[src/rtl/ex_mem_stage_if.sv]
// EX-to-MEM handshake bundle: EX offers an ALU result, the stage holds it toward MEM.
// master drives the EX offer and MEM ready; slave is the stage itself.
interface ex_mem_stage_if #(
  parameter int DATA_W = 16,
  parameter int REG_W  = 4
);
  logic              ex_valid;
  logic              ex_ready;
  logic [3:0]        ex_opcode;
  logic [DATA_W-1:0] ex_alu_out;
  logic              ex_error;
  logic              ex_n;
  logic              ex_z;
  logic              ex_v;
  logic [REG_W-1:0]  ex_rd;
  logic [DATA_W-1:0] ex_store_data;
  logic [2:0]        ex_cc;

  logic              mem_valid;
  logic              mem_ready;
  logic [3:0]        mem_opcode;
  logic [DATA_W-1:0] mem_alu_out;
  logic [REG_W-1:0]  mem_rd;
  logic [DATA_W-1:0] mem_store_data;
  logic              mem_error;

  modport master (
    output ex_valid, ex_opcode, ex_alu_out, ex_error, ex_n, ex_z, ex_v,
           ex_rd, ex_store_data, ex_cc, mem_ready,
    input  ex_ready, mem_valid, mem_opcode, mem_alu_out, mem_rd,
           mem_store_data, mem_error
  );

  modport slave (
    input  ex_valid, ex_opcode, ex_alu_out, ex_error, ex_n, ex_z, ex_v,
           ex_rd, ex_store_data, ex_cc, mem_ready,
    output ex_ready, mem_valid, mem_opcode, mem_alu_out, mem_rd,
           mem_store_data, mem_error
  );
endinterface

[src/rtl/ex_mem_stage.sv]
// EX/MEM pipeline register with N/Z/V flag ownership and branch evaluation; 1-cycle latency.
// Backpressure: ex_ready drops while a held entry is not consumed by MEM, and permanently after HLT.
module ex_mem_stage #(
  parameter int DATA_W = 16,
  parameter int REG_W  = 4
) (
  input  logic          clk,
  input  logic          rst_n,
  input  logic          flush,
  ex_mem_stage_if.slave bus,
  output logic          flag_n,
  output logic          flag_z,
  output logic          flag_v,
  output logic          branch_taken,
  output logic          halted
);

  localparam logic [3:0] OP_ADD = 4'b0000;
  localparam logic [3:0] OP_SUB = 4'b0001;
  localparam logic [3:0] OP_XOR = 4'b0010;
  localparam logic [3:0] OP_SLL = 4'b0100;
  localparam logic [3:0] OP_SRA = 4'b0101;
  localparam logic [3:0] OP_ROR = 4'b0110;
  localparam logic [3:0] OP_B   = 4'b1100;
  localparam logic [3:0] OP_BR  = 4'b1101;
  localparam logic [3:0] OP_HLT = 4'b1111;

  logic              mem_valid_q;
  logic [3:0]        mem_opcode_q;
  logic [DATA_W-1:0] mem_alu_out_q;
  logic [REG_W-1:0]  mem_rd_q;
  logic [DATA_W-1:0] mem_store_data_q;
  logic              mem_error_q;
  logic              flag_n_q;
  logic              flag_z_q;
  logic              flag_v_q;
  logic              halted_q;

  logic ready;
  logic xfer;
  logic cond;
  logic is_branch;

  assign ready = !halted_q && (!mem_valid_q || bus.mem_ready);
  assign xfer  = bus.ex_valid && ready && !flush;

  always_ff @(posedge clk) begin
    if (!rst_n) begin
      mem_valid_q      <= 1'b0;
      mem_opcode_q     <= '0;
      mem_alu_out_q    <= '0;
      mem_rd_q         <= '0;
      mem_store_data_q <= '0;
      mem_error_q      <= 1'b0;
      flag_n_q         <= 1'b0;
      flag_z_q         <= 1'b0;
      flag_v_q         <= 1'b0;
      halted_q         <= 1'b0;
    end else if (flush) begin
      // Data fields keep stale contents; only the valid bit is killed.
      mem_valid_q <= 1'b0;
    end else if (xfer) begin
      mem_valid_q      <= 1'b1;
      mem_opcode_q     <= bus.ex_opcode;
      mem_alu_out_q    <= bus.ex_alu_out;
      mem_rd_q         <= bus.ex_rd;
      mem_store_data_q <= bus.ex_store_data;
      mem_error_q      <= bus.ex_error;
      case (bus.ex_opcode)
        OP_ADD, OP_SUB: begin
          flag_n_q <= bus.ex_n;
          flag_z_q <= bus.ex_z;
          flag_v_q <= bus.ex_v;
        end
        OP_XOR, OP_SLL, OP_SRA, OP_ROR: flag_z_q <= bus.ex_z;
        OP_HLT: halted_q <= 1'b1;
        default: ;
      endcase
    end else if (!mem_valid_q || bus.mem_ready) begin
      mem_valid_q <= 1'b0;
    end
  end

  always_comb begin
    cond = 1'b0;
    case (bus.ex_cc)
      3'b000:  cond = !flag_z_q;
      3'b001:  cond = flag_z_q;
      3'b010:  cond = !flag_z_q && !flag_n_q;
      3'b011:  cond = flag_n_q;
      3'b100:  cond = flag_z_q || (!flag_z_q && !flag_n_q);
      3'b101:  cond = flag_n_q || flag_z_q;
      3'b110:  cond = flag_v_q;
      default: cond = 1'b1;
    endcase
  end

  assign is_branch    = (bus.ex_opcode == OP_B) || (bus.ex_opcode == OP_BR);
  assign branch_taken = bus.ex_valid && is_branch && !halted_q && cond;

  assign bus.ex_ready       = ready;
  assign bus.mem_valid      = mem_valid_q;
  assign bus.mem_opcode     = mem_opcode_q;
  assign bus.mem_alu_out    = mem_alu_out_q;
  assign bus.mem_rd         = mem_rd_q;
  assign bus.mem_store_data = mem_store_data_q;
  assign bus.mem_error      = mem_error_q;
  assign flag_n             = flag_n_q;
  assign flag_z             = flag_z_q;
  assign flag_v             = flag_v_q;
  assign halted             = halted_q;

endmodule

[src/flat_wrapper.sv]
// flat-port wrapper written by rule: the top's interface ports become plain ports
module ex_mem_stage_flat 
#(
  parameter int DATA_W = 16,
  parameter int REG_W  = 4
)
  (clk, rst_n, flush, flag_n, flag_z, flag_v, branch_taken, halted, bus_ex_valid, bus_ex_opcode, bus_ex_alu_out, bus_ex_error, bus_ex_n, bus_ex_z, bus_ex_v, bus_ex_rd, bus_ex_store_data, bus_ex_cc, bus_mem_ready, bus_ex_ready, bus_mem_valid, bus_mem_opcode, bus_mem_alu_out, bus_mem_rd, bus_mem_store_data, bus_mem_error);
  ex_mem_stage_if #(.DATA_W(DATA_W), .REG_W(REG_W)) bus_i ();
  input  logic clk;
  input  logic rst_n;
  input  logic flush;
  output logic flag_n;
  output logic flag_z;
  output logic flag_v;
  output logic branch_taken;
  output logic halted;
  input wire logic [$bits(bus_i.ex_valid)-1:0] bus_ex_valid;
  input wire logic [$bits(bus_i.ex_opcode)-1:0] bus_ex_opcode;
  input wire logic [$bits(bus_i.ex_alu_out)-1:0] bus_ex_alu_out;
  input wire logic [$bits(bus_i.ex_error)-1:0] bus_ex_error;
  input wire logic [$bits(bus_i.ex_n)-1:0] bus_ex_n;
  input wire logic [$bits(bus_i.ex_z)-1:0] bus_ex_z;
  input wire logic [$bits(bus_i.ex_v)-1:0] bus_ex_v;
  input wire logic [$bits(bus_i.ex_rd)-1:0] bus_ex_rd;
  input wire logic [$bits(bus_i.ex_store_data)-1:0] bus_ex_store_data;
  input wire logic [$bits(bus_i.ex_cc)-1:0] bus_ex_cc;
  input wire logic [$bits(bus_i.mem_ready)-1:0] bus_mem_ready;
  output wire logic [$bits(bus_i.ex_ready)-1:0] bus_ex_ready;
  output wire logic [$bits(bus_i.mem_valid)-1:0] bus_mem_valid;
  output wire logic [$bits(bus_i.mem_opcode)-1:0] bus_mem_opcode;
  output wire logic [$bits(bus_i.mem_alu_out)-1:0] bus_mem_alu_out;
  output wire logic [$bits(bus_i.mem_rd)-1:0] bus_mem_rd;
  output wire logic [$bits(bus_i.mem_store_data)-1:0] bus_mem_store_data;
  output wire logic [$bits(bus_i.mem_error)-1:0] bus_mem_error;
  assign bus_i.ex_valid = bus_ex_valid;
  assign bus_i.ex_opcode = bus_ex_opcode;
  assign bus_i.ex_alu_out = bus_ex_alu_out;
  assign bus_i.ex_error = bus_ex_error;
  assign bus_i.ex_n = bus_ex_n;
  assign bus_i.ex_z = bus_ex_z;
  assign bus_i.ex_v = bus_ex_v;
  assign bus_i.ex_rd = bus_ex_rd;
  assign bus_i.ex_store_data = bus_ex_store_data;
  assign bus_i.ex_cc = bus_ex_cc;
  assign bus_i.mem_ready = bus_mem_ready;
  assign bus_ex_ready = bus_i.ex_ready;
  assign bus_mem_valid = bus_i.mem_valid;
  assign bus_mem_opcode = bus_i.mem_opcode;
  assign bus_mem_alu_out = bus_i.mem_alu_out;
  assign bus_mem_rd = bus_i.mem_rd;
  assign bus_mem_store_data = bus_i.mem_store_data;
  assign bus_mem_error = bus_i.mem_error;
  ex_mem_stage #(.DATA_W(DATA_W), .REG_W(REG_W)) u_core (.clk(clk), .rst_n(rst_n), .flush(flush), .bus(bus_i), .flag_n(flag_n), .flag_z(flag_z), .flag_v(flag_v), .branch_taken(branch_taken), .halted(halted));
endmodule
[config.mk]
export PLATFORM = ihp-sg13g2
export DESIGN_NAME = ex_mem_stage_flat
export DESIGN_NICKNAME = d
export VERILOG_FILES = /design/src/rtl/ex_mem_stage_if.sv /design/src/rtl/ex_mem_stage.sv /design/src/flat_wrapper.sv
export SDC_FILE = /design/constraint.sdc
export NUM_CORES = 1
export LEC_CHECK = 0
export BUFFER_PORTS_ARGS = -buffer_cell sg13g2_buf_2
export CAP_MARGIN = 10
export CORE_MARGIN = 25
export CORE_UTILIZATION = 42
export DETAILED_ROUTE_END_ITERATION = 8
export GPL_TIMING_DRIVEN = 1
export HOLD_SLACK_MARGIN = 0.02
export MAX_ROUTING_LAYER = Metal4
export PLACE_DENSITY = 0.8
export SETUP_SLACK_MARGIN = 0.5
export SLEW_MARGIN = 25
export SYNTH_ARGS = -nofsm -noshare
export SYNTH_HDL_FRONTEND = slang
export SYNTH_SLANG_ARGS = --single-unit
[constraint.sdc]
create_clock -name clk -period 3.32 [get_ports clk]
set_clock_uncertainty 0.15 [all_clocks]
set_input_delay 0.166 -clock clk [delete_from_list [all_inputs] [get_ports clk]]
set_output_delay 0.166 -clock clk [all_outputs]
set_load 0.005 [all_outputs]
==> results.py, run 1 <==
metrics = {
    "synth": {
        "synth_most_common_cell": "dfrbpq_1",
        "synth_top_area_share_pct": 58.0,
        "ys_dominant_reg_cell": "dfrbpq_1",
        "synth_cell_types": 21,
        "syn_area_mm2": 0.00388,
        "netlist_top_cells_count": "dfrbpq_1, and2_1, mux2_1",
        "ys_seq_area_share_pct": 58.0,
        "postSynthCellCount": 175,
        "ys_ff_latch": 46,
        "synth_warnings": 1,
        "synth_area_leader_cell": "dfrbpq_1",
        "syn_area_per_cell_um2": 22.2,
        "synth_area_leaders": "dfrbpq_1, mux2_1, and2_1",
    },
    "setup_path": {
        "end_kind": "register",
        "start_kind": "primary input",
        "setup.worst_path.start": "bus_ex_valid",
        "r2r-start": "u_core.halted$_SDFFE_PN0P_",
        "worstSetupPathType": "primary input to register",
        "required_ns": 3.28,
        "critPathArrivalTime_ns": 1.66,
        "crit_path_max_fanout": 8,
    },
    "die": {
        "start_util_pct": 43.0,
        "core_mm2": 0.00903,
        "die_w_um": 146,
        "die_h_um": 146,
        "io_pins": 100,
        "rows": 25,
        "tap_cells": 0,
        "die-area_mm2": 0.0214,
    },
    "timing": {
        "max_slew_margin_pct": 90.0,
        "report.final.slew_viol_count": 0,
        "hold_ws_ns": 0.0454,
        "hold_viol": 0,
        "min_period_ns": 1.70,
        "fanout_violations": 0,
        "max_freq_ghz": 0.588,
        "finalSetupTns_ns": 0,
        "period_share_pct": 51.2,
        "setup_viol": 0,
        "rsz0062_at_grt": "no",
        "tightest_slew_ns": 0.251,
    },
    "clock_tree": {
        "cts.sinks": 46,
        "clk_pin_slew_worst_paths_ns": 0.05,
        "cts_root_buf": "buf_4",
        "tritoncts": "built",
        "htree_levels": 3,
        "clk_path_buf_depth": 2,
        "clk_latency_ns": 0.22,
        "cts-buffers-inserted": 9,
        "postCtsResizedCells": 0,
    },
    "finish": {
        "area_growth_pct": 35.3,
        "drive_gt1_share_pct": 33.3,
        "finalNetCount": 388,
        "antennaDiodeCount": 0,
        "fill_cells": 511,
    },
    "grt": {
        "grt_max_degree": 9,
        "grt_pass1_vias": 1790,
        "grt_overflow": 0,
        "antenna_found_initial": 0,
        "grt_use_total_pct": 7.68,
        "grt_pass1_wl_um": 12700,
    },
    "power": {
        "p_per_area_mw_per_mm2": 213,
        "ir_drop_mv": 2.02,
        "p_leak_nw": 262,
    },
    "detailed_routing": {
        "drc": 0,
        "dr.first_iter.drc_count": 57,
        "first_pass_iters": 4,
        "ant_nets": 0,
        "via_count": 1620,
        "post_drt_wl_per_cell_um": 25.5,
        "routed_wl_um": 8550,
        "via_per_inst": 4.82,
    },
    "flow_run": {
        "maxCapViolations": 0,
    },
    "worst_hold_path": {
        "hold_class": "primary input to register",
        "min_from": "bus_ex_alu_out[14]",
    },
    "status": {
        "status": "finished, final reports clean",
    },
    "placed_design": {
        "io_buffers": 99,
        "hpwl_um": 7230,
        "gp_congestion": 0.713,
    },
}
==> worst max-delay path: stages <==
cell           delay (ns)
dlygate4sd3_1        0.35
buf_2                0.08
nand2b_2             0.06
nor3_2               0.22
buf_1                0.24
buf_1                0.23
mux2_2               0.22
and2_1               0.08
==> kinds of logic after synthesis <==
logic type	count (synthesis)	share of synthesized area (%)
AO/OA/AOI/OAI	6	1.45
buffers and inverters	9	3.36
flip-flops	46	58.0
multiplexers	44	20.7
other	1	0.187
AND/OR/NAND/NOR	69	16.3
==> state kept, by name, indices dropped and copies added (netlist names), 4 cells and up <==
register	cells
u_core.bus.mem_alu_out	16
u_core.bus.mem_opcode	4
u_core.bus.mem_rd	4
u_core.bus.mem_store_data	16
==> cells in the final DEF, fill, tap and decap left out <==
| master | n |
|---|---|
| dlygate4sd3_1 | 3 |
| nor3_1 | 1 |
| mux2_1 | 42 |
| a21oi_1 | 4 |
| tiehi | 46 |
| buf_4 | 9 |
| mux2_2 | 2 |
| o21ai_1 | 1 |
| nand4_1 | 1 |
| nand2_1 | 2 |
| dfrbpq_1 | 46 |
| buf_2 | 99 |
| nand3_1 | 2 |
| nor4_1 | 1 |
| nand3b_1 | 1 |
| a22oi_1 | 1 |
| nand2b_2 | 1 |
| nor2b_1 | 7 |
| and2_1 | 45 |
| buf_1 | 12 |
| nand2b_1 | 2 |
| inv_1 | 2 |
| nor3_2 | 1 |
| nor2_1 | 5 |
==> final timing paths <==
check	to	slack (ns)	cells after the start
max	u_core.bus.mem_opcode[3]$_SDFFE_PN0P_	1.62	8
max reg2reg	u_core.bus.mem_opcode[3]$_SDFFE_PN0P_	1.71	6
min	u_core.bus.mem_alu_out[14]$_SDFFE_PN0P_	0.05	3
min reg2reg	u_core.halted$_SDFFE_PN0P_	0.20	2
==> routing by layer <==
metal	global-route usage [%]	up-vias	routed length (um)
Metal1	-	901	-
Metal2	15.1	694	5040
Metal3	7.88	25	3410
Metal5	-	-	0
Metal4	0	0	99
==> area by class of cell <==
type                            count  area [um2]  area share (%)
Timing Repair Buffer              114        1030            19.7
Tie cell                           46         334            6.35
Multi-Input combinational cell    119        1490            28.4
Clock buffer                        9         131            2.49
Sequential cell                    46        2250            42.9
Clock inverter                      2        10.9           0.207
==> where the power goes <==
group          switching, mW  internal (mW)
clock network          0.119          0.101
registers            0.00786          0.778
logic                 0.0439         0.0680
total                  0.171          0.947
==> per-stage QoR <==
step                std cells  utilization (%)  worst slack, ns  cell area, um2  power [mW]
global route              336             58.2             1.53            5250        1.16
global placement          322             56.1             1.75            5060       0.904
finish                    336             58.2             1.62            5250        1.12
floorplan                 220                -             2.09            4210       0.859
detailed placement        322             56.1             1.71            5060       0.906
CTS                       336             58.2             1.61            5250        1.13
==> repair_timing <==
item                                    4_1_cts  5_1_grt
endpoints found under the setup margin        0        0
hold endpoints to repair                      4        0
hold buffers                                  3        0
setup buffers                                 0        0
No activity file was read; power rests on OpenSTA's default activity.
==> inputs of run 2 (changes only) <==
- clock period: 3.32 -> 1.7 ns (I/O delays scaled with it)
==> run 2 against run 1 <==
Final cell count rose by 17%. Largest cell class unchanged. Core utilization rose by 10 points. Sequential cell count did not move. Combinational power rose to 2.8 times the previous value. Hold slack improved by 0.0025 ns. Clock power rose by 120%. Non-clock buffer count rose by 51.
==> results.py, run 2 (synthesis results as in run 1) <==
metrics = {
    "clock_tree": {
        "tritoncts": "built",
        "cts_root_buf": "buf_4",
        "cts.sinks": 46,
        "clk_pin_slew_worst_paths_ns": 0.05,
        "cts-buffers-inserted": 9,
        "clk_latency_ns": 0.22,
        "clk_path_buf_depth": 2,
        "htree_levels": 3,
    },
    "setup_path": {
        "end_kind": "register",
        "cp_slowest_cell": "dfrbpq_2",
        "path_cells": "nand2b_2 -> nor3_2 -> buf_2 -> buf_8 -> mux2_1 -> and2_1",
        "start_kind": "register",
        "required_ns": 1.66,
        "cpPeakStageDelay_ns": 0.19,
        "critPathArrivalTime_ns": 1.14,
        "worstSetupPathType": "register to register",
        "crit_path_max_fanout": 7,
    },
    "die": {
        "io_pins": 100,
        "die_h_um": 146,
        "rows": 25,
        "die_w_um": 146,
        "start_util_pct": 43.0,
        "core_mm2": 0.00903,
        "die-area_mm2": 0.0214,
        "tap_cells": 0,
    },
    "timing": {
        "fanout_violations": 0,
        "report.final.slew_viol_count": 0,
        "rsz0062_at_grt": "yes",
        "setup_viol": 0,
        "max_freq_ghz": 0.852,
        "max_slew_margin_pct": 92.8,
        "hold_ws_ns": 0.0479,
        "hold_viol": 0,
        "tightest_slew_ns": 0.182,
        "finalSetupTns_ns": 0,
        "period_share_pct": 69.1,
        "min_period_ns": 1.17,
    },
    "grt": {
        "grt_pass1_wl_um": 14400,
        "grt_max_degree": 9,
        "grt_pass1_vias": 1893,
        "grt_use_total_pct": 8.63,
        "grt_overflow": 0,
        "antenna_found_initial": 0,
    },
    "detailed_routing": {
        "routed_wl_um": 9890,
        "via_count": 1795,
        "via_per_inst": 4.58,
        "ant_nets": 0,
        "first_pass_iters": 4,
        "drc": 0,
        "post_drt_wl_per_cell_um": 25.2,
        "dr.first_iter.drc_count": 90,
    },
    "placed_design": {
        "io_buffers": 99,
        "dpl.cell_count": 323,
        "hpwl_um": 7410,
        "gp_congestion": 0.710,
    },
    "finish": {
        "layout_common_cells": "buf_2, dlygate4sd3_1, tiehi",
        "fill_cells": 424,
        "fin_cells": 392,
        "ff_latch_area_mm2": 0.00226,
        "drive_gt1_share_pct": 31.6,
        "area_growth_pct": 59.6,
        "multi_input_area_mm2": 0.00150,
        "finalNetCount": 439,
        "final_common_cell": "buf_2",
        "utilization_pct": 68.7,
        "antennaDiodeCount": 0,
    },
    "power": {
        "p_leak_nw": 228,
        "ir_drop_mv": 3.43,
        "p_per_area_mw_per_mm2": 374,
    },
    "flow_run": {
        "maxCapViolations": 0,
    },
    "worst_hold_path": {
        "hold_class": "primary input to register",
    },
    "status": {
        "status": "finished, final reports clean",
    },
}
## run 2: power breakdown
group | switching [mW] | internal, mW
Clock | 0.244 | 0.231
Combinational | 0.104 | 0.205
Sequential | 0.0160 | 1.52
## run 2: timing repair
action	in CTS	in global routing
resized for setup	16	5
hold endpoints to repair	45	1
hold buffers	48	1
setup buffers	2	2
setup endpoints to repair	41	35
pin swaps	1	3
## run 2: cell type report
type / count / share of cell area (%)
clock buffers: 14 / 2.69
clock inverters: 2 / 0.176
multi-input cells: 119 / 24.2
flip-flops and latches: 46 / 36.4
tie cells: 46 / 5.39
repair buffers: 165 / 31.1
## run 2: worst paths after layout
check / startpoint / endpoint / slack, ns / depth (start not counted)
worst max-delay path: u_core.halted$_SDFFE_PN0P_ / u_core.bus.mem_store_data[8]$_SDFFE_PN0P_ / 0.53 / 6
worst min-delay path: bus_ex_opcode[3] / u_core.bus.mem_opcode[3]$_SDFFE_PN0P_ / 0.05 / 3
worst max register to register: u_core.halted$_SDFFE_PN0P_ / u_core.bus.mem_store_data[8]$_SDFFE_PN0P_ / 0.53 / 6
worst min register to register: u_core.bus.mem_valid$_SDFFE_PP0P_ / u_core.bus.mem_valid$_SDFFE_PP0P_ / 0.22 / 2
## run 2: layer usage
| metal | wire, um | track usage [%] | part of all wire (%) |
|---|---|---|---|
| Metal3 | 3530 | 8.00 | 36 |
| Metal4 | 156 | 0 | 1.6 |
| Metal5 | 0 | - | 0 |
| Metal2 | 6200 | 18.1 | 63 |
## run 2: stage by stage
step / cell area (um2) / setup slack, ns / total power, mW
floorplan: 4210 / 0.483 / 1.68
global placement: 5080 / 0.379 / 1.77
detailed placement: 5080 / 0.340 / 1.77
CTS: 6130 / 0.492 / 2.33
global route: 6200 / 0.469 / 2.41
finish: 6200 / 0.526 / 2.32
## run 2: critical path, delay by kind of cell (launching register included)
kind          cells  cell delay [ns]
flops             1             0.19
simple gates      3             0.31
mux               1             0.16
buf+inv           2             0.24
==> inputs of run 3 (changes only) <==
- PLACE_DENSITY: 0.8 -> 0.82
- clock period: 1.7 -> 1 ns (I/O delays scaled with it)
==> run 3 against run 2 <==
The flow now finishes with violations (negative hold slack, negative setup slack). Final cell count shrank 6.9%. Sequential cell count is the same. Count of clock-buffer cells in the layout is the same. Maximum frequency grew 1.1%. Core utilization shrank 3.6 points. Wire length shrank 6.2%. Die area is the same. Global-route usage shrank 0.63 points. Sequential power grew 71%. First-iteration DRC count shrank 20%. Critical path type unchanged. Critical endpoint is now u_core.bus.mem_alu_out[8]$_SDFFE_PN0P_.
==> results.py, run 3 (synthesis results as in run 1) <==
metrics = {
    "finish": {
        "layout_common_cells": "buf_2, tiehi, and2_1",
        "final_common_cell": "buf_2",
        "drive_gt1_share_pct": 41.4,
        "finalNetCount": 412,
        "area_growth_pct": 51.2,
        "antennaDiodeCount": 0,
        "fin_area_mm2": 0.00587,
    },
    "timing": {
        "max_freq_ghz": 0.861,
        "tightest_slew_ns": 0.157,
        "setup_viol": 46,
        "period_share_pct": 116,
        "fin_ws_ns": -0.161,
        "fanout_violations": 0,
        "min_period_ns": 1.16,
        "finalSetupTns_ns": -5.90,
        "hold_ws_ns": -0.0976,
        "report.final.slew_viol_count": 0,
        "max_slew_margin_pct": 93.7,
        "rsz0062_at_grt": "yes",
        "hold_viol": 43,
    },
    "power": {
        "p_int_mw": 3.29,
        "seqPwrFrac_pct": 67.3,
        "p_sw_share_pct": 15.4,
        "p_switching_uw": 599,
        "p_per_area_mw_per_mm2": 663,
        "fin_total_pwr_mw": 3.89,
        "ir_drop_mv": 9.08,
        "p_leak_nw": 242,
        "pwr-share-comb_pct": 12.3,
        "p_clk_share_pct": 20.4,
    },
    "setup_path": {
        "cp_slowest_cell": "dfrbpq_2",
        "worstSetupPathType": "register to register",
        "start_kind": "register",
        "cpPeakStageDelay_ns": 0.18,
        "critPathArrivalTime_ns": 1.12,
        "end_kind": "register",
        "crit_path_max_fanout": 5,
        "path_cells": "nand2b_2 -> nor3_2 -> buf_8 -> buf_16 -> mux2_1 -> and2_1",
        "required_ns": 0.95,
    },
    "detailed_routing": {
        "first_pass_iters": 4,
        "routed_wl_um": 9280,
        "dr.first_iter.drc_count": 72,
        "drc": 0,
        "via_count": 1680,
        "via_per_inst": 4.60,
        "post_drt_wl_per_cell_um": 25.4,
        "ant_nets": 0,
    },
    "clock_tree": {
        "htree_levels": 3,
        "cts_root_buf": "buf_4",
        "tritoncts": "built",
        "cts-buffers-inserted": 9,
        "clk_latency_ns": 0.21,
        "cts.sinks": 46,
        "clk_path_buf_depth": 2,
        "clk_pin_slew_worst_paths_ns": 0.05,
    },
    "die": {
        "die_h_um": 146,
        "io_pins": 100,
        "die-area_mm2": 0.0214,
        "die_w_um": 146,
        "rows": 25,
        "tap_cells": 0,
        "start_util_pct": 43.0,
        "core_mm2": 0.00903,
    },
    "placed_design": {
        "hpwl_um": 7450,
        "gp_congestion": 0.687,
        "placed_area_mm2": 0.00527,
        "io_buffers": 99,
    },
    "grt": {
        "grt_pass1_wl_um": 13300,
        "grt_use_total_pct": 8.00,
        "grt_pass1_vias": 1792,
        "antenna_found_initial": 0,
        "grt_overflow": 0,
        "grt_max_degree": 9,
    },
    "status": {
        "violations": "negative hold slack, negative setup slack",
        "status": "finished with violations",
    },
    "flow_run": {
        "maxCapViolations": 0,
    },
    "worst_hold_path": {
        "hold_class": "primary input to register",
    },
}
-- run 3: changes by cell type in the layout (fill, tap and decap cells not counted), sizes merged --
cell	previous run	this run
dlygate4sd2	1	0
buf	130	152
dlygate4sd3	48	0
-- run 3: worst paths after layout --
path / startpoint / endpoint / slack (ns) / cells past startpoint
max: u_core.halted$_SDFFE_PN0P_ / u_core.bus.mem_alu_out[8]$_SDFFE_PN0P_ / -0.16 / 6
min: flush / u_core.bus.mem_valid$_SDFFE_PP0P_ / -0.1 / 3
max reg2reg: u_core.halted$_SDFFE_PN0P_ / u_core.bus.mem_alu_out[8]$_SDFFE_PN0P_ / -0.16 / 6
min reg2reg: u_core.bus.mem_alu_out[3]$_SDFFE_PN0P_ / u_core.bus.mem_alu_out[3]$_SDFFE_PN0P_ / 0.24 / 2
-- run 3: stage by stage --
stage / instances / utilization, % / setup slack [ns] / hold slack (ns)
CTS: 355 / 61.2 / -0.154 / -0.112
floorplan: 220 / - / -0.217 / 0.0107
finish: 365 / 65.0 / -0.161 / -0.0976
detailed placement: 332 / 58.4 / -0.137 / 0.116
global placement: 332 / 58.4 / -0.105 / 0.107
global route: 365 / 65.0 / -0.257 / -0.120
-- run 3: final cells by class --
type	instances	area, um2
fillers	461	3160
flip-flops and latches	46	2290
repair buffers	138	1550
multi-input cells	119	1530
tie cells	46	334
clock buffers	14	167
clock inverters	2	10.9
-- run 3: worst max-delay path: cells and delay by family, from the launching register on --
kind	cells	cell delay, ns
buf+inv	2	0.22
mux	1	0.16
simple gates	3	0.33
flops	1	0.18
-- run 3: power groups by stage --
stage / Clock, mW / Combinational [mW] / Sequential, mW
finish: 0.796 / 0.478 / 2.62
global route: 0.895 / 0.520 / 2.62
CTS: 0.823 / 0.421 / 2.61
detailed placement: 0 / 0.409 / 2.64
global placement: 0 / 0.401 / 2.64
floorplan: 0 / 0.213 / 2.64
-- run 3: what timing repair did --
item	in CTS	in global routing
pin swaps	3	4
endpoints found under the setup margin	94	94
setup buffers	7	10
resized for setup	7	33
hold endpoints to repair	44	44
-- run 3: metal layers --
layer / vias to the layer above / routed length [um] / global-route usage, %
Metal1: 951 / - / -
Metal2: 715 / 5840 / 16.5
Metal3: 14 / 3330 / 7.64
Metal4: 0 / 107 / 0
Metal5: - / 0 / -
